==> src/rtl/nim_pkg.sv <==
// Shared types and defaults for the NIM coincidence trigger.
//   state_e       : trigger FSM states (Idle, Fire, Dead)
//   N_CH_DEF      : default channel count
//   CNT_W_DEF     : default event counter width
//   count_ones()  : population count of a 16-bit vector
package nim_pkg;

  localparam int unsigned N_CH_DEF  = 8;
  localparam int unsigned CNT_W_DEF = 32;

  typedef enum logic [1:0] {
    Idle = 2'd0,
    Fire = 2'd1,
    Dead = 2'd2
  } state_e;

  function automatic logic [4:0] count_ones(input logic [15:0] v);
    logic [4:0] n;
    n = '0;
    for (int i = 0; i < 16; i++) begin
      n = n + {4'd0, v[i]};
    end
    return n;
  endfunction

endpackage

==> src/rtl/nim_coincidence_if.sv <==
// Bus bundle for nim_coincidence.
//   master : drives trigger levels, configuration, veto/enable/reset_cnt; observes results
//   slave  : the coincidence block itself
interface nim_coincidence_if import nim_pkg::*; #(
  parameter int unsigned N_CH  = N_CH_DEF,
  parameter int unsigned CNT_W = CNT_W_DEF
);
  logic [N_CH-1:0]  trig_in;
  logic [N_CH-1:0]  coinc_mask;
  logic [4:0]       min_mult;
  logic [15:0]      prescale;
  logic [7:0]       out_width;
  logic [15:0]      deadtime;
  logic             veto_in;
  logic             enable;
  logic             reset_cnt;
  logic             trig_out;
  logic             busy;
  logic [CNT_W-1:0] raw_count;
  logic [CNT_W-1:0] accepted_count;
  logic [CNT_W-1:0] vetoed_count;

  modport master (
    output trig_in, coinc_mask, min_mult, prescale, out_width, deadtime,
           veto_in, enable, reset_cnt,
    input  trig_out, busy, raw_count, accepted_count, vetoed_count
  );

  modport slave (
    input  trig_in, coinc_mask, min_mult, prescale, out_width, deadtime,
           veto_in, enable, reset_cnt,
    output trig_out, busy, raw_count, accepted_count, vetoed_count
  );

endinterface

==> src/rtl/nim_sat_counter.sv <==
// Saturating up-counter with synchronous clear.
//   clk, reset_n : clock, async active-low reset
//   clear        : synchronous clear, wins over inc
//   inc          : count one event; holds at all-ones
//   count        : current value
module nim_sat_counter #(
  parameter int unsigned W = 32
) (
  input  logic         clk,
  input  logic         reset_n,
  input  logic         clear,
  input  logic         inc,
  output logic [W-1:0] count
);

  localparam logic [W-1:0] One = W'(1);

  logic [W-1:0] count_q, count_d;

  always_comb begin
    count_d = count_q;
    if (clear) begin
      count_d = '0;
    end else if (inc && (count_q != '1)) begin
      count_d = count_q + One;
    end
  end

  always_ff @(posedge clk or negedge reset_n) begin
    if (!reset_n) begin
      count_q <= '0;
    end else begin
      count_q <= count_d;
    end
  end

  assign count = count_q;

endmodule

==> src/rtl/nim_coincidence.sv <==
// Multiplicity coincidence trigger with prescaler, fixed-width output pulse and deadtime.
//   clk, reset_n : clock, async active-low reset
//   bus (slave)  : trig_in/coinc_mask/min_mult select coincidences; prescale, out_width,
//                  deadtime, veto_in, enable, reset_cnt control acceptance; trig_out, busy
//                  and raw/accepted/vetoed counters report.
// Build option: define NIM_COINC_VETO_EN to implement veto_in and vetoed_count; otherwise
// veto_in is ignored and vetoed_count stays 0.
module nim_coincidence import nim_pkg::*; #(
  parameter int unsigned N_CH  = N_CH_DEF,
  parameter int unsigned CNT_W = CNT_W_DEF
) (
  input logic              clk,
  input logic              reset_n,
  nim_coincidence_if.slave bus
);

  // Registered configuration
  logic [N_CH-1:0] mask_q;
  logic [4:0]      min_mult_q;
  logic [15:0]     prescale_q;
  logic [7:0]      out_width_q;
  logic [15:0]     deadtime_q;
  logic            enable_q;

  // Coincidence pipeline: S1 sample -> cond -> candidate
  logic [N_CH-1:0] trig_s1_q;
  logic            s1_valid_q, cond_valid_q, arm_q;
  logic            cond_q, cond_prev_q, cand_q;
  logic [15:0]     hits;
  logic [4:0]      hit_cnt;
  logic            cond;
  logic            veto;

  state_e      state_q, state_d;
  logic [15:0] timer_q, timer_d;
  logic [15:0] presc_q, presc_d;
  logic [15:0] fire_len;
  logic        presc_match, fire_entry, eligible, vetoed_inc;

  assign hits    = 16'(trig_s1_q & mask_q);
  assign hit_cnt = count_ones(hits);
  assign cond    = (min_mult_q != 5'd0) && (hit_cnt >= min_mult_q);

  always_ff @(posedge clk or negedge reset_n) begin
    if (!reset_n) begin
      mask_q       <= '0;
      min_mult_q   <= '0;
      prescale_q   <= '0;
      out_width_q  <= '0;
      deadtime_q   <= '0;
      enable_q     <= 1'b0;
      trig_s1_q    <= '0;
      s1_valid_q   <= 1'b0;
      cond_valid_q <= 1'b0;
      arm_q        <= 1'b0;
      cond_q       <= 1'b0;
      cond_prev_q  <= 1'b0;
      cand_q       <= 1'b0;
    end else begin
      mask_q       <= bus.coinc_mask;
      min_mult_q   <= bus.min_mult;
      prescale_q   <= bus.prescale;
      out_width_q  <= bus.out_width;
      deadtime_q   <= bus.deadtime;
      enable_q     <= bus.enable;
      trig_s1_q    <= bus.trig_in;
      s1_valid_q   <= 1'b1;
      cond_valid_q <= s1_valid_q;
      cond_q       <= cond;
      cond_prev_q  <= cond_q;
      // Arm only after cond is seen low from a real sample, so a level already high
      // when reset is released never counts as a rising edge.
      arm_q        <= arm_q | (cond_valid_q & ~cond_q);
      cand_q       <= cond_q & ~cond_prev_q & arm_q;
    end
  end

`ifdef NIM_COINC_VETO_EN
  // Veto travels alongside the trigger sample so it lines up with cand_q.
  logic veto_s1_q, veto_s2_q, veto_s3_q;
  always_ff @(posedge clk or negedge reset_n) begin
    if (!reset_n) begin
      veto_s1_q <= 1'b0;
      veto_s2_q <= 1'b0;
      veto_s3_q <= 1'b0;
    end else begin
      veto_s1_q <= bus.veto_in;
      veto_s2_q <= veto_s1_q;
      veto_s3_q <= veto_s2_q;
    end
  end
  assign veto = veto_s3_q;
`else
  logic unused_veto;
  assign unused_veto = bus.veto_in;
  assign veto        = 1'b0;
`endif

  assign eligible   = (state_q == Idle) && cand_q && enable_q && !veto;
  assign vetoed_inc = (state_q == Idle) && cand_q && veto;
  assign fire_len   = (out_width_q == 8'd0) ? 16'd1 : {8'd0, out_width_q};

  always_comb begin
    state_d     = state_q;
    timer_d     = timer_q;
    presc_d     = presc_q;
    presc_match = 1'b0;
    fire_entry  = 1'b0;

    // Prescaler at 0 reloads without accepting (unless prescale is 0), then counts
    // down; the candidate that brings it from 1 to 0 is the accepted one.
    if (eligible) begin
      if (presc_q == 16'd0) begin
        presc_d     = prescale_q;
        presc_match = (prescale_q == 16'd0);
      end else begin
        presc_d     = presc_q - 16'd1;
        presc_match = (presc_q == 16'd1);
      end
    end
    if (bus.reset_cnt) begin
      presc_d = '0;
    end

    if (!enable_q) begin
      state_d = Idle;
      timer_d = '0;
    end else begin
      unique case (state_q)
        Idle: begin
          if (eligible && presc_match) begin
            state_d    = Fire;
            timer_d    = fire_len - 16'd1;
            fire_entry = 1'b1;
          end
        end
        Fire: begin
          if (timer_q != 16'd0) begin
            timer_d = timer_q - 16'd1;
          end else if (deadtime_q == 16'd0) begin
            state_d = Idle;
          end else begin
            state_d = Dead;
            timer_d = deadtime_q - 16'd1;
          end
        end
        Dead: begin
          if (timer_q != 16'd0) begin
            timer_d = timer_q - 16'd1;
          end else begin
            state_d = Idle;
          end
        end
        default: begin
          state_d = Idle;
          timer_d = '0;
        end
      endcase
    end
  end

  always_ff @(posedge clk or negedge reset_n) begin
    if (!reset_n) begin
      state_q <= Idle;
      timer_q <= '0;
      presc_q <= '0;
    end else begin
      state_q <= state_d;
      timer_q <= timer_d;
      presc_q <= presc_d;
    end
  end

  assign bus.trig_out = (state_q == Fire);
  assign bus.busy     = (state_q != Idle);

  nim_sat_counter #(.W(CNT_W)) u_raw_cnt (
    .clk     (clk),
    .reset_n (reset_n),
    .clear   (bus.reset_cnt),
    .inc     (cand_q),
    .count   (bus.raw_count)
  );

  nim_sat_counter #(.W(CNT_W)) u_acc_cnt (
    .clk     (clk),
    .reset_n (reset_n),
    .clear   (bus.reset_cnt),
    .inc     (fire_entry),
    .count   (bus.accepted_count)
  );

  nim_sat_counter #(.W(CNT_W)) u_veto_cnt (
    .clk     (clk),
    .reset_n (reset_n),
    .clear   (bus.reset_cnt),
    .inc     (vetoed_inc),
    .count   (bus.vetoed_count)
  );

endmodule

==> src/flat_wrapper.sv <==
// flat-port wrapper written by rule: the top's interface ports become plain ports
module nim_coincidence_flat import nim_pkg::*;
#(
  parameter int unsigned N_CH  = N_CH_DEF,
  parameter int unsigned CNT_W = CNT_W_DEF
)
  (clk, reset_n, bus_trig_in, bus_coinc_mask, bus_min_mult, bus_prescale, bus_out_width, bus_deadtime, bus_veto_in, bus_enable, bus_reset_cnt, bus_trig_out, bus_busy, bus_raw_count, bus_accepted_count, bus_vetoed_count);
  nim_coincidence_if #(.N_CH(N_CH), .CNT_W(CNT_W)) bus_i ();
  input logic clk;
  input logic reset_n;
  input wire logic [$bits(bus_i.trig_in)-1:0] bus_trig_in;
  input wire logic [$bits(bus_i.coinc_mask)-1:0] bus_coinc_mask;
  input wire logic [$bits(bus_i.min_mult)-1:0] bus_min_mult;
  input wire logic [$bits(bus_i.prescale)-1:0] bus_prescale;
  input wire logic [$bits(bus_i.out_width)-1:0] bus_out_width;
  input wire logic [$bits(bus_i.deadtime)-1:0] bus_deadtime;
  input wire logic [$bits(bus_i.veto_in)-1:0] bus_veto_in;
  input wire logic [$bits(bus_i.enable)-1:0] bus_enable;
  input wire logic [$bits(bus_i.reset_cnt)-1:0] bus_reset_cnt;
  output wire logic [$bits(bus_i.trig_out)-1:0] bus_trig_out;
  output wire logic [$bits(bus_i.busy)-1:0] bus_busy;
  output wire logic [$bits(bus_i.raw_count)-1:0] bus_raw_count;
  output wire logic [$bits(bus_i.accepted_count)-1:0] bus_accepted_count;
  output wire logic [$bits(bus_i.vetoed_count)-1:0] bus_vetoed_count;
  assign bus_i.trig_in = bus_trig_in;
  assign bus_i.coinc_mask = bus_coinc_mask;
  assign bus_i.min_mult = bus_min_mult;
  assign bus_i.prescale = bus_prescale;
  assign bus_i.out_width = bus_out_width;
  assign bus_i.deadtime = bus_deadtime;
  assign bus_i.veto_in = bus_veto_in;
  assign bus_i.enable = bus_enable;
  assign bus_i.reset_cnt = bus_reset_cnt;
  assign bus_trig_out = bus_i.trig_out;
  assign bus_busy = bus_i.busy;
  assign bus_raw_count = bus_i.raw_count;
  assign bus_accepted_count = bus_i.accepted_count;
  assign bus_vetoed_count = bus_i.vetoed_count;
  nim_coincidence #(.N_CH(N_CH), .CNT_W(CNT_W)) u_core (.clk(clk), .reset_n(reset_n), .bus(bus_i));
endmodule
==> config.mk <==
export PLATFORM = ihp-sg13g2
export DESIGN_NAME = nim_coincidence_flat
export DESIGN_NICKNAME = d
export VERILOG_FILES = /design/src/rtl/nim_pkg.sv /design/src/rtl/nim_coincidence_if.sv /design/src/rtl/nim_sat_counter.sv /design/src/rtl/nim_coincidence.sv /design/src/flat_wrapper.sv
export SDC_FILE = /design/constraint.sdc
export NUM_CORES = 1
export LEC_CHECK = 0
export BUFFER_PORTS_ARGS = -buffer_cell sg13g2_buf_2
export CAP_MARGIN = 30
export CORE_MARGIN = 35
export CORE_UTILIZATION = 29
export CTS_CLUSTER_SIZE = 7
export DETAILED_ROUTE_END_ITERATION = 16
export GPL_ROUTABILITY_DRIVEN = 0
export RECOVER_POWER = 50
export SETUP_SLACK_MARGIN = 0.1
export SYNTH_ARGS = -nofsm -noshare
export SYNTH_HDL_FRONTEND = slang
export SYNTH_SLANG_ARGS = --single-unit
==> constraint.sdc <==
create_clock -name clk -period 3.4 [get_ports clk]
set_input_delay 1.02 -clock clk [delete_from_list [all_inputs] [get_ports clk]]
set_output_delay 1.02 -clock clk [all_outputs]
set_load 0.1 [all_outputs]
==> results of run 1 <==
[how the worst min path moves through the flow]
stage	endpoint
floorplan	u_core.cond_valid_q
global placement	u_core.cond_valid_q
detailed placement	u_core.cond_valid_q
CTS	u_core.cond_valid_q
global route	u_core.cond_valid_q
finish	u_core.cond_valid_q
[metal layers]
metal / wire, µm / vias to the layer above / track usage
Metal2: 16500 / 2672 / 0.112
Metal3: 13800 / 69 / 0.0775
Metal5: 0 / - / 0
Metal1: - / 3154 / -
Metal4: 272 / 0 / 0.000298
[cells in the final DEF, fill, tap and decap left out, types with 27 or more instances in the layout]
master    instances
a21oi_1          32
buf_1            53
buf_2           126
buf_8            33
dfrbpq_1        166
inv_1            29
nand2_1          49
nand3_1          29
nor2_1          100
o21ai_1          62
tielo            32
xnor2_1          27
xor2_1           54
[metrics by stage]
step	setup WS [ns]	util	total power, µW	cell area [µm²]
floorplan	1.38	-	2920	14500
global route	0.821	0.350	5170	17000
global placement	1.06	0.318	2980	15500
CTS	1.02	0.350	5050	17000
finish	1.24	0.350	5020	17000
detailed placement	1.01	0.318	2990	15500
[synth_stat cells (2+ instances only)]
| master | instances | share of area |
|---|---|---|
| a21o_1 | 2 | 0.0018 |
| a21oi_1 | 32 | 0.020 |
| a221oi_1 | 3 | 0.0030 |
| a22oi_1 | 16 | 0.012 |
| and2_1 | 21 | 0.013 |
| and3_1 | 11 | 0.0098 |
| and4_1 | 6 | 0.0061 |
| buf_1 | 50 | 0.025 |
| buf_2 | 7 | 0.0044 |
| buf_4 | 4 | 0.0041 |
| buf_8 | 5 | 0.0082 |
| dfrbpq_1 | 166 | 0.57 |
| inv_1 | 23 | 0.0087 |
| mux2_1 | 5 | 0.0063 |
| nand2_1 | 49 | 0.025 |
| nand2_2 | 5 | 0.0038 |
| nand2b_1 | 12 | 0.0076 |
| nand3_1 | 29 | 0.018 |
| nand3b_1 | 3 | 0.0027 |
| nand4_1 | 18 | 0.014 |
| nor2_1 | 100 | 0.051 |
| nor2_2 | 3 | 0.0023 |
| nor2b_1 | 20 | 0.013 |
| nor2b_2 | 2 | 0.0018 |
| nor3_1 | 19 | 0.012 |
| nor4_1 | 14 | 0.011 |
| nor4_2 | 3 | 0.0046 |
| o21ai_1 | 62 | 0.039 |
| or2_1 | 7 | 0.0044 |
| or2_2 | 2 | 0.0015 |
| or3_1 | 4 | 0.0035 |
| or4_1 | 7 | 0.0071 |
| xnor2_1 | 27 | 0.027 |
| xor2_1 | 54 | 0.055 |
[cell families (layout without fill, tap and decap cells)]
| family | Yosys count | count (layout) | share of synthesized area |
|---|---|---|---|
| AOI/OAI and AO/OA | 117 | 117 | 0.0785 |
| xor gates and xnor gates | 81 | 81 | 0.0821 |
| buffers and inverters | 90 | 258 | 0.0513 |
| DFF | 166 | 166 | 0.568 |
| muxes | 5 | 5 | 0.00634 |
| other | 2 | 33 | 0.00101 |
| and+or+nand+nor | 336 | 336 | 0.213 |
[critical path: stages (launching register included)]
cell	delay (ns)
dfrbpq_1	0.24
nor2_1	0.24
nand3_1	0.29
nor2b_1	0.11
nand3b_1	0.33
mux2_1	0.20
a22oi_1	0.13
nand2_1	0.17
buf_1	0.20
o21ai_1	0.13
[power breakdown]
part / switching, µW / internal, µW
sequential: 22.4 / 2670
clock: 649 / 1400
combinational: 197 / 79.8
[cell type report]
| class | count | area [µm²] |
|---|---|---|
| fill | 3054 | 31600 |
| sequential | 166 | 8130 |
| multi-input combinational | 539 | 5430 |
| timing repair buffer | 179 | 1530 |
| clock buffer | 49 | 1500 |
| tie | 33 | 240 |
| inverter | 24 | 132 |
| clock inverter | 6 | 32.7 |
[flip-flops by register name (all words and copies together), names as in the netlist, 2 cells and up]
| signal | count |
|---|---|
| u_core.out_width_q | 8 |
| u_core.min_mult_q | 5 |
| u_core.deadtime_q | 16 |
| u_core.state_q | 2 |
| u_core.presc_q | 16 |
| u_core.prescale_q | 16 |
| u_core.mask_q | 8 |
| u_core.u_raw_cnt.count | 32 |
| u_core.trig_s1_q | 8 |
| u_core.timer_q | 16 |
| u_core.u_acc_cnt.count | 32 |
==> impl_metrics.ini, run 1 <==
[timing]
worst_slew_pin_slew_ns = 0.454
setup_violations = 0
rsz0062_at_grt = false
fmax_mhz = 463
setup_tns_ns = 0
timing.final.max_slew_violations = 0
drv_fanout = 1
period_minus_slack_ns = 2.16
finalHoldViolCount = 0
min_period_over_period = 0.636
fin_skew_ns = 0.00849
max_slew_margin = 0.819
hold_ws_ns = 0.192

[global_route]
antenna_found_initial = 0
grt.total_usage = 0.0466
grt_overflow = 0
grt_pass1_wl_um = 45400
grt_pass1_vias = 6190
grt_start_max_net_pins = 17

[routing]
drc = 0
viasPerCell = 5.92
wl_per_cell_um = 30.7
first_pass_iters = 4
num_vias = 5895
ant_nets = 0
drt-total-wl_um = 30600
drt_iter0_markers = 281

[critical_path]
worst-r2r-cell-count = 9
reg2reg_from = u_core.state_q[1]
path_class = reg -> reg
reg2reg_to = u_core.timer_q[9]
startpoint = u_core.state_q[1]
cp-start-kind = register
ff2ff_setup_slack_ns = 1.24
endpoint_kind = register
crit_fanout = 8
required_ns = 3.64
arrival_ns = 2.40
endpoint = u_core.timer_q[9]

[floorplan]
io-pin-count = 164
die_x_um = 292
core_mm2 = 0.0486
die_area_mm2 = 0.0854
placementRows = 58
start_util = 0.294
die_h_um = 292
tap_cells = 0

[clock_network]
numCtsBuffers = 49
postCtsHoldBufs = 0
clk_latency_ns = 0.37
cts_tree = done
postCtsResizedCells = 0
clk_path_buf_depth = 3
cts_setup_buffers = 0
clk_pin_slew_ns = 0.03
cts_htree_levels = 5
cts.sinks = 166
clockRootBuffer = buf_8

[synth]
syn_inst = 797
yosys_most_used_dff = dfrbpq_1
netlist_area_mm2 = 0.0143
synth_area_per_cell_um2 = 18.0
yosys_warnings = 1
ys_seq_area_frac = 0.568
ys_types = 40
synth_seq_cells = 166

[run_status]
outcome = complete, but fails checks
violations = fanout limit

[worst_hold_path]
hold_class = reg -> reg
min_from = u_core.s1_valid_q
hold_depth = 0

[finish]
num_antenna_cells = 0
fin_cells = 996
final_nets = 1058
area_growth_syn_to_layout_pct = 18.8
layout-drive-gt1-share = 0.195

[power]
powerDensity_mw_per_mm2 = 295
vdd_drop_max_mv = 3.18
leakagePower_uw = 2.08

[run]
drv_cap = 0

[placement]
port_buffers = 130
dp_hpwl_um = 24300
placed_cells_incl_taps = 941
(Power assumes the default switching activity.)
==> inputs of run 2 (changes only) <==
ABC_AREA = 1   (was default)
clock period = 2.05 ns   (was 3.4 ns; I/O delays follow)
==> run 2 against run 1 <==
Against the previous run: the flow finishes with violations (fanout limit, setup timing); hold slack better by 0.0045 ns; non-clock buffer count up 361; die area is 5.4% higher; synthesized cell count grew 29%; clock power rose by 69%; combinational power grew to 2.9 times the previous value; largest power group unchanged.
==> impl_metrics.ini, run 2 <==
[critical_path]
cp-start-kind = register
required_ns = 2.30
crit_family = simple AND/OR/NAND/NOR gates
path_class = reg -> reg
reg2reg_from = u_core.u_raw_cnt.count[1]
cpMostUsedCell = buf_1
crit_path_max_incr_delay_ns = 0.19
reg2reg_to = u_core.u_raw_cnt.count[21]
crit_fanout = 3
ff2ff_setup_slack_ns = -0.53
critPathSlowestCell = dfrbpq_2
worst-r2r-cell-count = 27
path_buf_inv = 15
arrival_ns = 2.83
endpoint_kind = register

[finish]
layout_commonest_cell = buf_1
final_cell_mix = buf_1 (337), buf_2 (170), dfrbpq_1 (151)
final_nets = 1650
layout-drive-gt1-share = 0.282
area_growth_syn_to_layout_pct = 43.5
num_antenna_cells = 0

[synth]
synth.most_common_cell = nand2_1
ys_seq_area_frac = 0.530
yosys_most_used_dff = dfrbpq_1
synth_seq_cells = 166
synth_area_leaders = dfrbpq_1 (53%), nand2_1 (8.4%), nor2_1 (5.3%), inv_1 (4.7%), nand3_1 (4.1%)
yosysTopAreaCell = dfrbpq_1
synth.top_cell.area_share = 0.530
syn_inst = 1029
ys_types = 28
netlist_area_mm2 = 0.0153
yosys-top-cells-count = nand2_1 (178), dfrbpq_1 (166), inv_1 (133)
yosys_warnings = 1
synth_area_per_cell_um2 = 14.9

[clock_network]
postCtsHoldBufs = 0
clk_path_buf_depth = 3
numCtsBuffers = 49
cts_tree = done
clockRootBuffer = buf_8
clk_latency_ns = 0.37
cts.sinks = 166
clk_pin_slew_ns = 0.03
cts_htree_levels = 5

[floorplan]
start_util = 0.295
io-pin-count = 164
core_mm2 = 0.0520
die_x_um = 300
die_h_um = 300
tap_cells = 0
die_area_mm2 = 0.0900
placementRows = 60

[global_route]
grt.total_usage = 0.0561
grt_start_max_net_pins = 17
antenna_found_initial = 0
grt_pass1_wl_um = 58600
grt_overflow = 0
grt_pass1_vias = 8433

[timing]
fin_skew_ns = 0.00597
period_minus_slack_ns = 2.58
fmax_mhz = 388
setup_violations = 82
max_slew_margin = 0.892
timing.final.ws_setup_ns = -0.530
drv_fanout = 1
rsz0062_at_grt = true
worst_slew_pin_slew_ns = 0.271
finalHoldViolCount = 0
setup_tns_ns = -32.27
min_period_over_period = 1.26
timing.final.max_slew_violations = 0

[worst_hold_path]
min_from = u_core.s1_valid_q
hold_class = reg -> reg
min_to = u_core.cond_valid_q
hold_depth = 0

[routing]
wl_per_cell_um = 25.1
drt_iter0_markers = 392
drc = 0
ant_nets = 0
num_vias = 8390
wl_metal4_um = 1130
drt-total-wl_um = 40000
wl_metal2_um = 22900
viasPerCell = 5.28
wl_metal3_um = 15900
first_pass_iters = 4

[run_status]
outcome = complete, but fails checks
violations = fanout limit, setup timing

[power]
vdd_drop_max_mv = 9.89
powerDensity_mw_per_mm2 = 399
leakagePower_uw = 2.01

[run]
drv_cap = 0

[placement]
port_buffers = 130
dp_hpwl_um = 28000
dp_slack_ns = -0.521
-- run 2: changes by cell type after synthesis, sizes merged, moves of 12 or more --
cell | before | now
nand2 | 54 | 203
inv | 24 | 133
nor3 | 19 | 68
nand3 | 29 | 70
xor2 | 54 | 19
and2 | 21 | 4
xnor2 | 27 | 15
-- run 2: power by group --
| part | internal [µW] | total (µW) | switching [µW] |
|---|---|---|---|
| Sequential | 4450 | 4490 | 38.0 |
| Combinational | 300 | 815 | 515 |
| Clock | 2330 | 3470 | 1140 |
| Total | 7090 | 8780 | 1690 |
-- run 2: cell type report --
cell class              instances  area (µm²)
repair buffers                540        4910
multi-input cells             661        6370
clock inverters                 6        32.7
clock buffers                  51        1520
inverters                     133         769
flip-flops and latches        166        8160
tie cells                      33         240
fillers                      3225       30000
-- run 2: what timing repair did --
action	in CTS	in global routing
endpoints found under the setup margin	79	83
cloned	0	0
setup buffers	200	26
pin swaps	30	39
gates resized for setup	85	75
endpoints found under the hold margin	0	0
-- run 2: cell families after synthesis --
group	count (synthesis)	synth area share
AOI/OAI and AO/OA	112	0.0700
xor gates and xnor gates	34	0.0322
buffers and inverters	200	0.0841
DFF	166	0.530
other	2	0.000947
and+or+nand+nor	515	0.282
-- run 2: worst max path at each step --
stage	startpoint	endpoint	slack, ns	cells past startpoint
4_1_cts	u_core.u_acc_cnt.count[2]	u_core.u_acc_cnt.count[28]	-0.51	18
5_1_grt	u_core.u_raw_cnt.count[1]	u_core.u_raw_cnt.count[21]	-0.83	27
3_5_place_dp	u_core.u_acc_cnt.count[0]	u_core.u_acc_cnt.count[5]	-0.52	18
3_3_place_gp	u_core.u_acc_cnt.count[0]	u_core.u_acc_cnt.count[9]	-0.44	18
2_1_floorplan	u_core.u_acc_cnt.count[0]	u_core.u_acc_cnt.count[24]	-0.82	19
6_report	u_core.u_raw_cnt.count[1]	u_core.u_raw_cnt.count[21]	-0.53	27
-- run 2: routing by layer --
layer,global-route usage,part of all wire
Metal4,0.00118,0.028
Metal3,0.0817,0.40
Metal5,0,0.00025
Metal2,0.149,0.57
-- run 2: per-stage QoR --
| stage | hold slack, ns | power (µW) | std cells | area (µm²) | util |
|---|---|---|---|---|---|
| CTS | 0.198 | 8790 | 1564 | 21500 | 0.414 |
| detailed placement | 0.190 | 5190 | 1307 | 18000 | 0.346 |
| floorplan | 0.184 | 4990 | 1060 | 15900 | - |
| global placement | 0.186 | 5180 | 1307 | 18000 | 0.346 |
| global route | 0.198 | 9050 | 1590 | 22000 | 0.423 |
| finish | 0.197 | 8780 | 1590 | 22000 | 0.423 |
